`config.mk`:
```
export PLATFORM = asap7
export DESIGN_NAME = shift_register_4_ctrl
export DESIGN_NICKNAME = d
export VERILOG_FILES = /design/src/rtl/shift_register_4_ctrl.sv
export SDC_FILE = /design/constraint.sdc
export NUM_CORES = 1
export LEC_CHECK = 0
export BUFFER_PORTS_ARGS = -buffer_cell BUFx2_ASAP7_75t_R
export CORE_UTILIZATION = 35
export CORNER = BC
export CTS_CLUSTER_SIZE = 28
export DETAILED_ROUTE_END_ITERATION = 8
export PLACE_DENSITY = 0.64
export SETUP_SLACK_MARGIN = 5.0
export SYNTH_ARGS = -nofsm -noshare
export SYNTH_HDL_FRONTEND = slang
export SYNTH_SLANG_ARGS = --single-unit
export TNS_END_PERCENT = 5
```
`constraint.sdc`:
```
# times in ps, capacitances in fF
create_clock -name clk -period 530 [get_ports clk]
set_input_delay 106 -clock clk [delete_from_list [all_inputs] [get_ports clk]]
set_output_delay 106 -clock clk [all_outputs]
set_load 2 [all_outputs]
```
`src/rtl/shift_register_4_ctrl.sv`:
```
// shift_register_4_ctrl: start/ready command sequencer driving a 4-bit universal shift register
module shift_register_4_ctrl #(
  parameter int CNT_W = 4
) (
  input  logic             clk,
  input  logic             clear,
  input  logic             start,
  input  logic [1:0]       op,
  input  logic [CNT_W-1:0] count,
  input  logic [3:0]       din,
  input  logic             ser_in,
  input  logic             abort,
  input  logic [3:0]       a_par,
  output logic             ready,
  output logic             busy,
  output logic             done,
  output logic             aborted,
  output logic             ser_req,
  output logic             ser_out,
  output logic             s1,
  output logic             s0,
  output logic [3:0]       i_par,
  output logic             msb_in,
  output logic             lsb_in
);
  typedef enum logic [1:0] {IDLE, LOAD, SHIFT, DONE} state_t;
  localparam logic [1:0] OP_LOAD = 2'd0, OP_SHR = 2'd1, OP_SHL = 2'd2, OP_ROTR = 2'd3;
  state_t           r_state;
  logic [1:0]       r_op;
  logic [CNT_W-1:0] r_cnt;
  logic [1:0]       r_s;
  logic [3:0]       r_par;
  logic             r_ready;
  logic             r_done;
  logic             r_aborted;
  logic             r_ser_req;
  logic             w_last;
  assign w_last = r_cnt == CNT_W'(1);
  always_ff @(posedge clk or negedge clear) begin
    if (!clear) begin
      r_state   <= IDLE;
      r_op      <= OP_LOAD;
      r_cnt     <= '0;
      r_s       <= 2'b00;
      r_par     <= 4'b0000;
      r_ready   <= 1'b1;
      r_done    <= 1'b0;
      r_aborted <= 1'b0;
      r_ser_req <= 1'b0;
    end else begin
      case (r_state)
        IDLE: if (start) begin
          r_op    <= op;
          r_cnt   <= count;
          r_par   <= din;
          r_ready <= 1'b0;
          if (op == OP_LOAD) begin
            r_state <= LOAD;
            r_s     <= 2'b11;
          end else if (count == '0) begin
            r_state <= DONE;
            r_done  <= 1'b1;
          end else begin
            r_state   <= SHIFT;
            r_s       <= op == OP_SHL ? 2'b10 : 2'b01;
            r_ser_req <= 1'b1;
          end
        end
        LOAD: begin
          r_state <= DONE;
          r_s     <= 2'b00;
          r_done  <= 1'b1;
        end
        SHIFT: begin
          r_cnt <= r_cnt - 1'b1;
          // the abort cycle still shifts; it only counts as cut short if shifts remain
          if (w_last || abort) begin
            r_state   <= DONE;
            r_s       <= 2'b00;
            r_ser_req <= 1'b0;
            r_done    <= 1'b1;
            r_aborted <= abort && !w_last;
          end
        end
        default: begin
          r_state   <= IDLE;
          r_done    <= 1'b0;
          r_aborted <= 1'b0;
          r_ready   <= 1'b1;
        end
      endcase
    end
  end
  assign ready   = r_ready;
  assign busy    = ~r_ready;
  assign done    = r_done;
  assign aborted = r_aborted;
  assign ser_req = r_ser_req;
  assign s1      = r_s[1];
  assign s0      = r_s[0];
  assign i_par   = r_par;
  assign msb_in  = r_op == OP_SHR ? ser_in : r_op == OP_ROTR ? a_par[0] : 1'b0;
  assign lsb_in  = r_op == OP_SHL && ser_in;
  assign ser_out = r_op == OP_SHL ? a_par[3] : (r_op == OP_SHR || r_op == OP_ROTR) ? a_par[0] : 1'b0;
endmodule
```
# Word level (Yosys, flattened, before mapping)
# Index checks and enable logic that the tools add are counted.
dict set report op_classes {
  n_addsub 1
  bitwise 3
  n_eq_ne 13
  n_mux 31
  reduce_logical 20
}
# cell count
set ops {}
lappend ops {{$mux 2} 8}
lappend ops {{$mux 1} 15}
lappend ops {{$pmux 2 s3} 2}
lappend ops {{$ne 2x2->1 const B} 5}
lappend ops {{$reduce_and 2->1} 5}
lappend ops {{$eq 2x2->1 const B} 4}
lappend ops {{$pmux 4 s2} 1}
lappend ops {{$reduce_and 4->1} 2}
lappend ops {{$pmux 1 s2} 3}
lappend ops {{$reduce_and 5->1} 1}
lappend ops {{$eq 2x1->1 const B} 2}
lappend ops {{$eq 4x1->1 const B} 1}
lappend ops {{$logic_not 2->1} 2}
lappend ops {{$logic_not 4->1} 1}
lappend ops {{$mux 4} 1}
lappend ops {{$reduce_or 2->1} 2}
lappend ops {{$sub 4x1->4 const B} 1}
lappend ops {{$ne 3x3->1 const B} 1}
lappend ops {{$not 1->1} 3}
lappend ops {{$pmux 1 s3} 1}
lappend ops {{$reduce_bool 3->1} 1}
lappend ops {{$logic_and 1x1->1} 2}
lappend ops {{$logic_or 1x1->1} 2}
lappend ops {{$reduce_bool 2->1} 1}
lappend ops {{$logic_not 1->1} 1}
dict set report totals {
  ff_bits 18
  wordCells 77
  out_inout_bits 14
}

# Logic depth before layout (Yosys ltp)
# Gate-level depths: netlist of the first run.
dict set report logic_depth {
  depth_word 6
  mapped_depth 5
  ltp_nobuf 5
}

# Worst setup path before layout of the first run
# Ideal clock, no wire load.
dict set report synth_path {
  path_kind {input to output}
  start {input ser_in}
  end {output msb_in}
  required_ps 424.0
  setup_slack_ps 276.9
  arrival_time_ps 147.1
  path_stages 3
  path_cell_list {AND2x2 > AO21x1 > AND2x2}
}
dict set report synth_between {
  elab_chain_cells 1
}
# element line_no
set synth_rtl {}
lappend synth_rtl {{from (decl)} 11} ;# input logic ser_in,
lappend synth_rtl {{$mux 1} 102} ;# assign msb_in = r_op == OP_SHR ? ser_in : r_op == OP_ROTR ? a_par[0] : 1'b0;
lappend synth_rtl {{to (decl)} 23} ;# output logic msb_in,
# Every way passes these cells.

# Worst setup path in the final report of the first run
# Same ends and word-level chain as after synthesis.

==> impl_metrics.env, run 1 <==
export IMPL_holdWs_ps=40.2
export IMPL_finalSetupViolations=0
export IMPL_pwr_density_cell_mw_per_mm2=16500
export IMPL_nNetsFinal=180
export IMPL_synth_seq_cells=18
export IMPL_grt_usage_pct=5.32
export IMPL_hold_viol_final=0
export IMPL_yosysWarnings=1
export IMPL_final_common_cell="BUFx2"
export IMPL_postCtsSetupBuffers=0
export IMPL_syn_to_final_growth_pct=29.6
export IMPL_grt_max_degree=19
export IMPL_ant_nets=0
export IMPL_ys_seq_area_share_pct=45.2
export IMPL_hold_path_class="reg -> reg"
export IMPL_fp_dieW_um=8.57
export IMPL_start_kind="input pin"
export IMPL_crit_chain="BUFx2, AND2x2, AO21x1, AND2x2, BUFx2"
export IMPL_crit_path_max_incr_delay_ps=15
export IMPL_drive_gt1_share_pct=33.8
export IMPL_postSynthCellCount=112
export IMPL_nFillCells=227
export IMPL_synth_comb_area_leader="compound AO/OA/AOI/OAI gates"
export IMPL_detail_route_wl_per_cell_um=1.45
export IMPL_fmax_mhz=3570
export IMPL_period_needed_ps=280
export IMPL_regArea_um2=6.82
export IMPL_htree_levels=1
export IMPL_grt_pass1_vias=1182
export IMPL_dieHeight_um=8.57
export IMPL_outcome="finished clean"
export IMPL_port_buffers=30
export IMPL_synth_simple_area_share_pct=19.0
export IMPL_crit_slowest_cell="AO21x1"
export IMPL_synth_fa_ha_area_share_pct=0
export IMPL_dpl_hpwl_um=242
export IMPL_place_gp_congestion=0.483
export IMPL_ir_worst_vdd_v=0.00257
export IMPL_ctsHoldBuffers=0
export IMPL_multi_input_area_um2=7.01
export IMPL_drv_cap=0
export IMPL_path_class="in -> out"
export IMPL_cts_resized=0
export IMPL_ys_flop_type="DFFASRHQNx1"
export IMPL_clkLatencyLatePin_ps=33
export IMPL_die_area_um2=73.4
export IMPL_rsz0062_at_grt="false"
export IMPL_synth_compound_area_share_pct=26.4
export IMPL_numCtsBuffers=3
export IMPL_fin_skew_ps=2.21
export IMPL_synth_async_reset_ratio_pct=100
export IMPL_placement_rows=24
export IMPL_fin_crit_sh_pct=52.9
export IMPL_cts_clk_slew_worst_paths_ps=23
export IMPL_vias=1211
export IMPL_wl_um=302
export IMPL_final_cell_mix="BUFx2, INVx1, DFFASRHQNx1, TIEHIx1, NOR2x1"
export IMPL_first_pass_iters=2
export IMPL_leakagePower_nw=8.62
export IMPL_core_area_um2=42.3
export IMPL_avgSynthCellArea_um2=0.135
export IMPL_syn_area_um2=15.1
export IMPL_synth_cell_types=26
export IMPL_slew_headroom_pct=74.7
export IMPL_grt_pass1_wl_um=510
export IMPL_drc_errors=0
export IMPL_clockBufferDepth=2
export IMPL_cts_root_buf="BUFx2"
export IMPL_first_iter_violations=30
export IMPL_yosys_area_share_xor_xnor_pct=1.06
export IMPL_io_pins=33
export IMPL_cts_tree="done"
export IMPL_cts_sinks=18
export IMPL_required_ps=424
export IMPL_worst_pin_slew_ps=80.9
export IMPL_tns_ps=0
export IMPL_n_antenna_cell=0
export IMPL_path_max_fanout=2
export IMPL_finalMaxSlewViolations=0
export IMPL_arrival_ps=174
export IMPL_initial_core_util_pct=35.6
export IMPL_critPathCaptureType="output pin"
export IMPL_overflow=0
export IMPL_routed_via_density=5.82
-- sequential cells by signal, summed over array words and instances, names as in the netlist --
| register | count |
|---|---|
| done | 1 |
| r_s | 2 |
| ser_req | 1 |
| i_par | 4 |
| r_op | 2 |
| ready | 1 |
| r_state | 2 |
| aborted | 1 |
| r_cnt | 4 |
-- per-stage QoR --
step	power (mW)	instance area (um^2)	cells	setup slack (ps)	util, %
finish	0.323	19.6	208	250	46.2
global route	0.335	19.6	208	249	46.2
CTS	0.324	19.6	208	250	46.2
detailed placement	0.292	19.2	204	250	45.2
global placement	0.289	19.2	204	250	45.2
floorplan	0.258	15.8	129	277	-
-- per-layer routing --
layer	global-route usage [%]	routed length (um)
M2	10.7	102
M3	10.1	148
M4	0.823	15
M5	4.54	36
M6	0	0
M7	0	0
-- cell type report --
| type | instances | share of cell area [%] |
|---|---|---|
| flip-flops and latches | 18 | 34.9 |
| multi-input cells | 69 | 35.9 |
| tie cells | 18 | 4.03 |
| clock buffers | 4 | 2.01 |
| inverters | 21 | 4.85 |
| well taps | 48 | 7.16 |
| repair buffers | 30 | 11.2 |
-- cell usage after synthesis, types with 2 or more instances --
master	count	share of area, %
BUFx3	3	1.7
AOI21x1	3	2.3
OA21x2	7	4.7
AO21x1	10	5.8
AND3x1	7	4.1
OAI21x1	3	2.3
AND2x2	5	2.9
DFFASRHQNx1	18	45
INVx1	20	5.8
AO32x1	2	1.5
OA211x2	2	1.5
OAI22x1	2	1.9
NAND2x1	2	1.2
NOR2x1	11	6.4
AO221x1	2	1.9
AO22x1	3	2.6
OR3x1	3	1.7
-- logic make-up after synthesis --
family | after synthesis
other | 1
XOR/XNOR | 1
buffers and inverters | 24
AND/OR/NAND/NOR | 32
AO/OA/AOI/OAI | 36
flip-flops | 18
-- power by group --
| group | switching (mW) | internal (mW) |
|---|---|---|
| sequential | 0.0331 | 0.0895 |
| clock | 0.0163 | 0.0162 |
| combinational | 0.0783 | 0.0897 |
| total | 0.128 | 0.195 |
-- worst paths after layout --
check                           start       end  slack, ps  depth (start not counted)
max                            ser_in    msb_in        250                          5
min                            r_s[0]    r_s[0]         40                          1
max reg2reg                r_state[0]    r_s[1]        323                          5
min reg2reg                    r_s[0]    r_s[0]         40                          1
max in group asynchronous       clear     ready        420                          1
min in group asynchronous       clear  r_cnt[0]         75                          1
-- critical path, delay by kind of cell --
kind | cells | cell delay, ps
AOI/OAI and AO/OA | 1 | 15
buffers and inverters | 2 | 26
and+or+nand+nor | 2 | 27
Power figures use the tool's default switching activity.
==> inputs of run 2 (changes only) <==
--- a/config.mk
+++ b/config.mk
@@ -5,6 +5,7 @@
 export SDC_FILE = /design/constraint.sdc
 export NUM_CORES = 1
 export LEC_CHECK = 0
+export ABC_AREA = 1
 export BUFFER_PORTS_ARGS = -buffer_cell BUFx2_ASAP7_75t_R
 export CORE_UTILIZATION = 35
 export CORNER = BC
==> constraint.sdc (replaced) <==
# times in ps, capacitances in fF
create_clock -name clk -period 280 [get_ports clk]
set_input_delay 56 -clock clk [delete_from_list [all_inputs] [get_ports clk]]
set_output_delay 56 -clock clk [all_outputs]
set_load 2 [all_outputs]
==> run 2 against run 1 <==
Against the previous run: design area is 9.2% higher; critical endpoint unchanged; largest cell class unchanged; sequential share of layout area is 3.0 points lower; sequential power is 76% higher; power is 110% higher; clock skew is 0.22 ps higher; non-clock buffer count stayed put.
==> impl_metrics.env, run 2 <==
export IMPL_required_ps=224
export IMPL_nNetsFinal=200
export IMPL_cp_common_cell="OA21x2"
export IMPL_start_kind="flip-flop"
export IMPL_crit_path_max_incr_delay_ps=53
export IMPL_fin_util_pct=45.8
export IMPL_leakagePower_nw=9.38
export IMPL_numCtsBuffers=3
export IMPL_yosysTopAreaCell="DFFASRHQNx1"
export IMPL_path_class="reg -> out"
export IMPL_finalMaxSlewViolations=0
export IMPL_tns_ps=0
export IMPL_drv_cap=0
export IMPL_vias=1233
export IMPL_ctsHoldBuffers=0
export IMPL_critPathCaptureType="output pin"
export IMPL_clockBufferDepth=2
export IMPL_synth_most_common_cell="INVx1"
export IMPL_hold_path_class="in -> async"
export IMPL_detail_route_wl_per_cell_um=1.36
export IMPL_postSynthCellCount=131
export IMPL_syn_to_final_growth_pct=26.6
export IMPL_dpl_hpwl_um=260
export IMPL_wl_um=313
export IMPL_ys_seq_area_share_pct=40.4
export IMPL_holdWs_ps=27.6
export IMPL_synth_async_reset_ratio_pct=100
export IMPL_postCtsSetupBuffers=0
export IMPL_core_area_um2=46.7
export IMPL_hold_viol_final=0
export IMPL_crit_chain="INVx1, OA21x2, OA21x2, BUFx2"
export IMPL_clkLatencyLatePin_ps=33
export IMPL_rsz0062_at_grt="false"
export IMPL_grt_pass1_wl_um=516
export IMPL_fin_skew_ps=2.43
export IMPL_final_cell_mix="BUFx2, INVx1, NOR2x1"
export IMPL_netlist_area_leader_share_pct=40.4
export IMPL_fp_dieW_um=8.94
export IMPL_syn_area_um2=16.9
export IMPL_nFillCells=252
export IMPL_final_common_cell="BUFx2"
export IMPL_ant_nets=0
export IMPL_final_area_um2=21.4
export IMPL_dp_cells=226
export IMPL_instances_no_fill=230
export IMPL_avgSynthCellArea_um2=0.129
export IMPL_place_gp_congestion=0.487
export IMPL_first_pass_iters=3
export IMPL_rr_worst_depth=5
export IMPL_pwr_density_cell_mw_per_mm2=31000
export IMPL_wl_m4_um=19
export IMPL_place_ws_ps=109
export IMPL_finalSetupViolations=0
export IMPL_port_buffers=30
export IMPL_htree_levels=1
export IMPL_synth_cell_types=23
export IMPL_grt_max_degree=19
export IMPL_synthTopCellsByCount="INVx1, NOR2x1, DFFASRHQNx1"
export IMPL_wl_m2_um=119
export IMPL_period_needed_ps=203
export IMPL_outcome="finished clean"
export IMPL_synth_top_cells_by_area="DFFASRHQNx1, NOR2x1, OAI21x1"
export IMPL_path_max_fanout=4
export IMPL_io_pins=33
export IMPL_first_iter_violations=13
export IMPL_synth_seq_cells=18
export IMPL_drc_errors=0
export IMPL_setup_ws_ps=76.9
export IMPL_routed_via_density=5.36
export IMPL_ir_worst_vdd_v=0.00412
export IMPL_die_area_um2=80.0
export IMPL_initial_core_util_pct=36.2
export IMPL_grt_pass1_vias=1222
export IMPL_yosysWarnings=1
export IMPL_drive_gt1_share_pct=26.1
export IMPL_top_layer="M5"
export IMPL_fmax_mhz=4920
export IMPL_slew_headroom_pct=81.1
export IMPL_placement_rows=25
export IMPL_ys_flop_type="DFFASRHQNx1"
export IMPL_crit_slowest_cell="DFFASRHQNx1"
export IMPL_overflow=0
export IMPL_cts_tree="done"
export IMPL_total_power_uw=662
export IMPL_cts_sinks=18
export IMPL_cts_root_buf="BUFx2"
export IMPL_grt_usage_pct=5.05
export IMPL_fin_crit_sh_pct=72.5
export IMPL_arrival_ps=147
export IMPL_wl_m3_um=153
export IMPL_n_antenna_cell=0
export IMPL_worst_pin_slew_ps=60.5
export IMPL_cts_clk_slew_worst_paths_ps=22
export IMPL_dieHeight_um=8.94
export IMPL_cts_resized=0
export IMPL_placed_cell_area_um2=21.0
==> run 2: final cells by class <==
class                      count  area [um^2]  area share, %
tap                           50         1.46           6.83
tie                           18        0.787           3.69
timing repair buffer          30         2.19           10.2
clock buffer                   4        0.394           1.84
sequential                    18         6.82           31.9
inverter                      29         1.28           6.01
multi-input combinational     81         8.43           39.5
==> run 2: layer usage <==
| metal | track usage, % | vias up |
|---|---|---|
| M1 | - | 491 |
| M2 | 10.4 | 661 |
| M3 | 10.1 | 60 |
| M4 | 1.73 | 21 |
| M5 | 2.58 | 0 |
| M6 | 0 | 0 |
| M7 | 0 | - |
==> run 2: cell families (layout without fill, tap and decap cells) <==
| kind of cell | Yosys count | count (layout) | synth area share (%) |
|---|---|---|---|
| DFF | 18 | 18 | 40.4 |
| and+or+nand+nor | 45 | 45 | 25.9 |
| other | 1 | 18 | 0.259 |
| AOI/OAI and AO/OA | 35 | 35 | 23.1 |
| xor gates and xnor gates | 1 | 1 | 0.951 |
| buffers and inverters | 31 | 63 | 9.33 |
==> run 2: power breakdown <==
group | internal, mW | switching, mW
clock | 0.0306 | 0.0304
combinational | 0.165 | 0.221
sequential | 0.165 | 0.0503
total | 0.360 | 0.302
==> run 2: path summary, 6_finish.rpt <==
kind	from	endpoint	slack, ps
setup / recovery	r_op[0]	msb_in	77
hold / removal	clear	done	28
setup reg to reg	r_state[1]	done	105
hold reg to reg	done	done	40
max in group asynchronous	clear	ready	223
min in group clk	din[1]	i_par[1]	34
==> run 2: critical path: cells and delay by family, from the launching register on <==
family	cells	cell delay, ps
AOI/OAI and AO/OA	2	32
DFF	1	53
buffers and inverters	2	28
==> inputs of run 3 (changes only) <==
--- a/config.mk
+++ b/config.mk
@@ -5,7 +5,7 @@
 export SDC_FILE = /design/constraint.sdc
 export NUM_CORES = 1
 export LEC_CHECK = 0
-export ABC_AREA = 1
+export ABC_AREA = 0
 export BUFFER_PORTS_ARGS = -buffer_cell BUFx2_ASAP7_75t_R
 export CORE_UTILIZATION = 35
 export CORNER = BC
==> constraint.sdc (replaced) <==
# times in ps, capacitances in fF
create_clock -name clk -period 200 [get_ports clk]
set_input_delay 40 -clock clk [delete_from_list [all_inputs] [get_ports clk]]
set_output_delay 40 -clock clk [all_outputs]
set_load 2 [all_outputs]
==> run 3 against run 2 <==
Against the previous run: sequential cell count stayed put; via count down 5.4%; first-iteration DRC count up 69%; wire length fell by 6.7%; non-clock buffer count increased by 4; critical path type unchanged; highest routed layer unchanged.
==> impl_metrics.env, run 3 (synthesis gave the netlist of run 1 again) <==
export IMPL_finalMaxSlewViolations=0
export IMPL_grt_max_degree=19
export IMPL_ir_worst_vdd_v=0.00602
export IMPL_fmax_mhz=5310
export IMPL_cts_resized=0
export IMPL_required_ps=160
export IMPL_dpl_hpwl_um=239
export IMPL_m4_usage_pct=0.768
export IMPL_n_antenna_cell=0
export IMPL_p_int_uw=534
export IMPL_use_m3_pct=10.2
export IMPL_overflow=0
export IMPL_path_class="reg -> out"
export IMPL_start_kind="flip-flop"
export IMPL_placement_rows=24
export IMPL_fin_crit_sh_pct=94.2
export IMPL_setup_ws_ps=11.7
export IMPL_nNetsFinal=184
export IMPL_power_switching_uw=339
export IMPL_finalSetupViolations=0
export IMPL_drc_errors=0
export IMPL_place_ws_ps=26.5
export IMPL_wl_um=292
export IMPL_hold_path_class="in -> async"
export IMPL_numCtsBuffers=3
export IMPL_cp_common_cell="AND2x2"
export IMPL_fin_skew_ps=2.33
export IMPL_vias=1167
export IMPL_postCtsSetupBuffers=0
export IMPL_cts_tree="done"
export IMPL_fp_dieW_um=8.57
export IMPL_hold_viol_final=0
export IMPL_io_pins=33
export IMPL_ant_nets=0
export IMPL_dieHeight_um=8.57
export IMPL_die_area_um2=73.4
export IMPL_clkPwrFrac_pct=9.7
export IMPL_syn_to_final_growth_pct=31.9
export IMPL_routed_via_density=5.50
export IMPL_tns_ps=0
export IMPL_cts_clk_slew_worst_paths_ps=23
export IMPL_m2_usage_pct=9.43
export IMPL_drv_cap=0
export IMPL_grt_pass1_wl_um=483
export IMPL_crit_slowest_cell="DFFASRHQNx1"
export IMPL_cp_top_family="flip-flops"
export IMPL_place_gp_congestion=0.483
export IMPL_grt_usage_pct=5.02
export IMPL_port_buffers=30
export IMPL_slew_headroom_pct=75.2
export IMPL_cts_sinks=18
export IMPL_outcome="finished clean"
export IMPL_p_seq_share_pct=34.1
export IMPL_path_max_fanout=3
export IMPL_clkLatencyLatePin_ps=33
export IMPL_critPathCaptureType="output pin"
export IMPL_top_usage_layer="M3"
export IMPL_arrival_ps=148
export IMPL_worst_pin_slew_ps=79.3
export IMPL_crit_path_max_incr_delay_ps=51
export IMPL_pwr_share_comb_pct=56.1
export IMPL_clockBufferDepth=2
export IMPL_final_cell_mix="BUFx2, INVx1, DFFASRHQNx1, TIEHIx1, NOR2x1"
export IMPL_cp_num_buf_inv=1
export IMPL_initial_core_util_pct=35.6
export IMPL_rsz0062_at_grt="false"
export IMPL_detail_route_wl_per_cell_um=1.38
export IMPL_grt_pass1_vias=1162
export IMPL_first_iter_violations=22
export IMPL_core_area_um2=42.3
export IMPL_pwr_density_cell_mw_per_mm2=43900
export IMPL_period_needed_ps=188
export IMPL_final_common_cell="BUFx2"
export IMPL_drive_gt1_share_pct=35.4
export IMPL_p_sw_share_pct=38.8
export IMPL_crit_chain="AND2x2, AO21x1, AND2x2, BUFx2"
export IMPL_htree_levels=1
export IMPL_first_pass_iters=2
export IMPL_ctsHoldBuffers=0
export IMPL_cts_root_buf="BUFx2"
export IMPL_leakagePower_nw=8.89
run 3: changes by cell type in the layout (fill, tap and decap cells not counted), moves of 4 or more:
cell / delta
NAND2x1: -9
OAI21x1: -8
INVx1: -8
NOR2x1: -10
BUFx3: +4
run 3: final timing paths:
path	slack, ps	cells after the start	endpoint	start
hold / removal	11	1	r_cnt[0]	clear
setup / recovery	12	4	msb_in	r_op[1]
hold reg to reg	40	1	r_s[0]	r_s[0]
setup reg to reg	26	4	r_s[1]	r_state[1]
min in group clk	17	2	i_par[1]	din[1]
max in group asynchronous	158	1	ready	clear
run 3: worst register-to-register path, stage by stage, from the launching register on:
cell,delay [ps]
DFFASRHQNx1,62
NAND2x1,31
OA22x2,28
AND5x1,31
AO21x2,13
run 3: layout make-up:
class                   instances  area [um^2]
tie cells                      18        0.787
clock buffers                   4        0.394
multi-input cells              69         7.01
fillers                       237         22.4
repair buffers                 34         2.54
flip-flops and latches         18         6.82
well taps                      48         1.40
inverters                      21        0.948
run 3: metal layers:
layer | share of wire, % | vias up | wire [um]
M5 | 11 | 0 | 31
M7 | 0 | - | 0
M3 | 50 | 57 | 145
M1 | - | 465 | -
M6 | 0 | 0 | 0
M2 | 35 | 615 | 102
M4 | 4.5 | 30 | 13
run 3: through the flow:
step                      instances  util, %  instance area (um^2)  hold WS (ps)  power (mW)
final                           212     47.0                  19.9          10.7       0.873
after global routing            212     47.0                  19.9          10.3       0.906
after CTS                       212     47.0                  19.9          10.9       0.880
after detailed placement        208     46.1                  19.5          40.6       0.795
after global placement          208     46.1                  19.5          39.3       0.788
after floorplan                 129        -                  15.8          14.2       0.683
run 3: power groups by stage:
stage | sequential (mW) | clock [mW] | combinational, mW
finish | 0.298 | 0.0851 | 0.490
detailed placement | 0.303 | 0 | 0.492
CTS | 0.298 | 0.0877 | 0.494
floorplan | 0.301 | 0 | 0.383
global route | 0.302 | 0.0911 | 0.512
global placement | 0.301 | 0 | 0.486
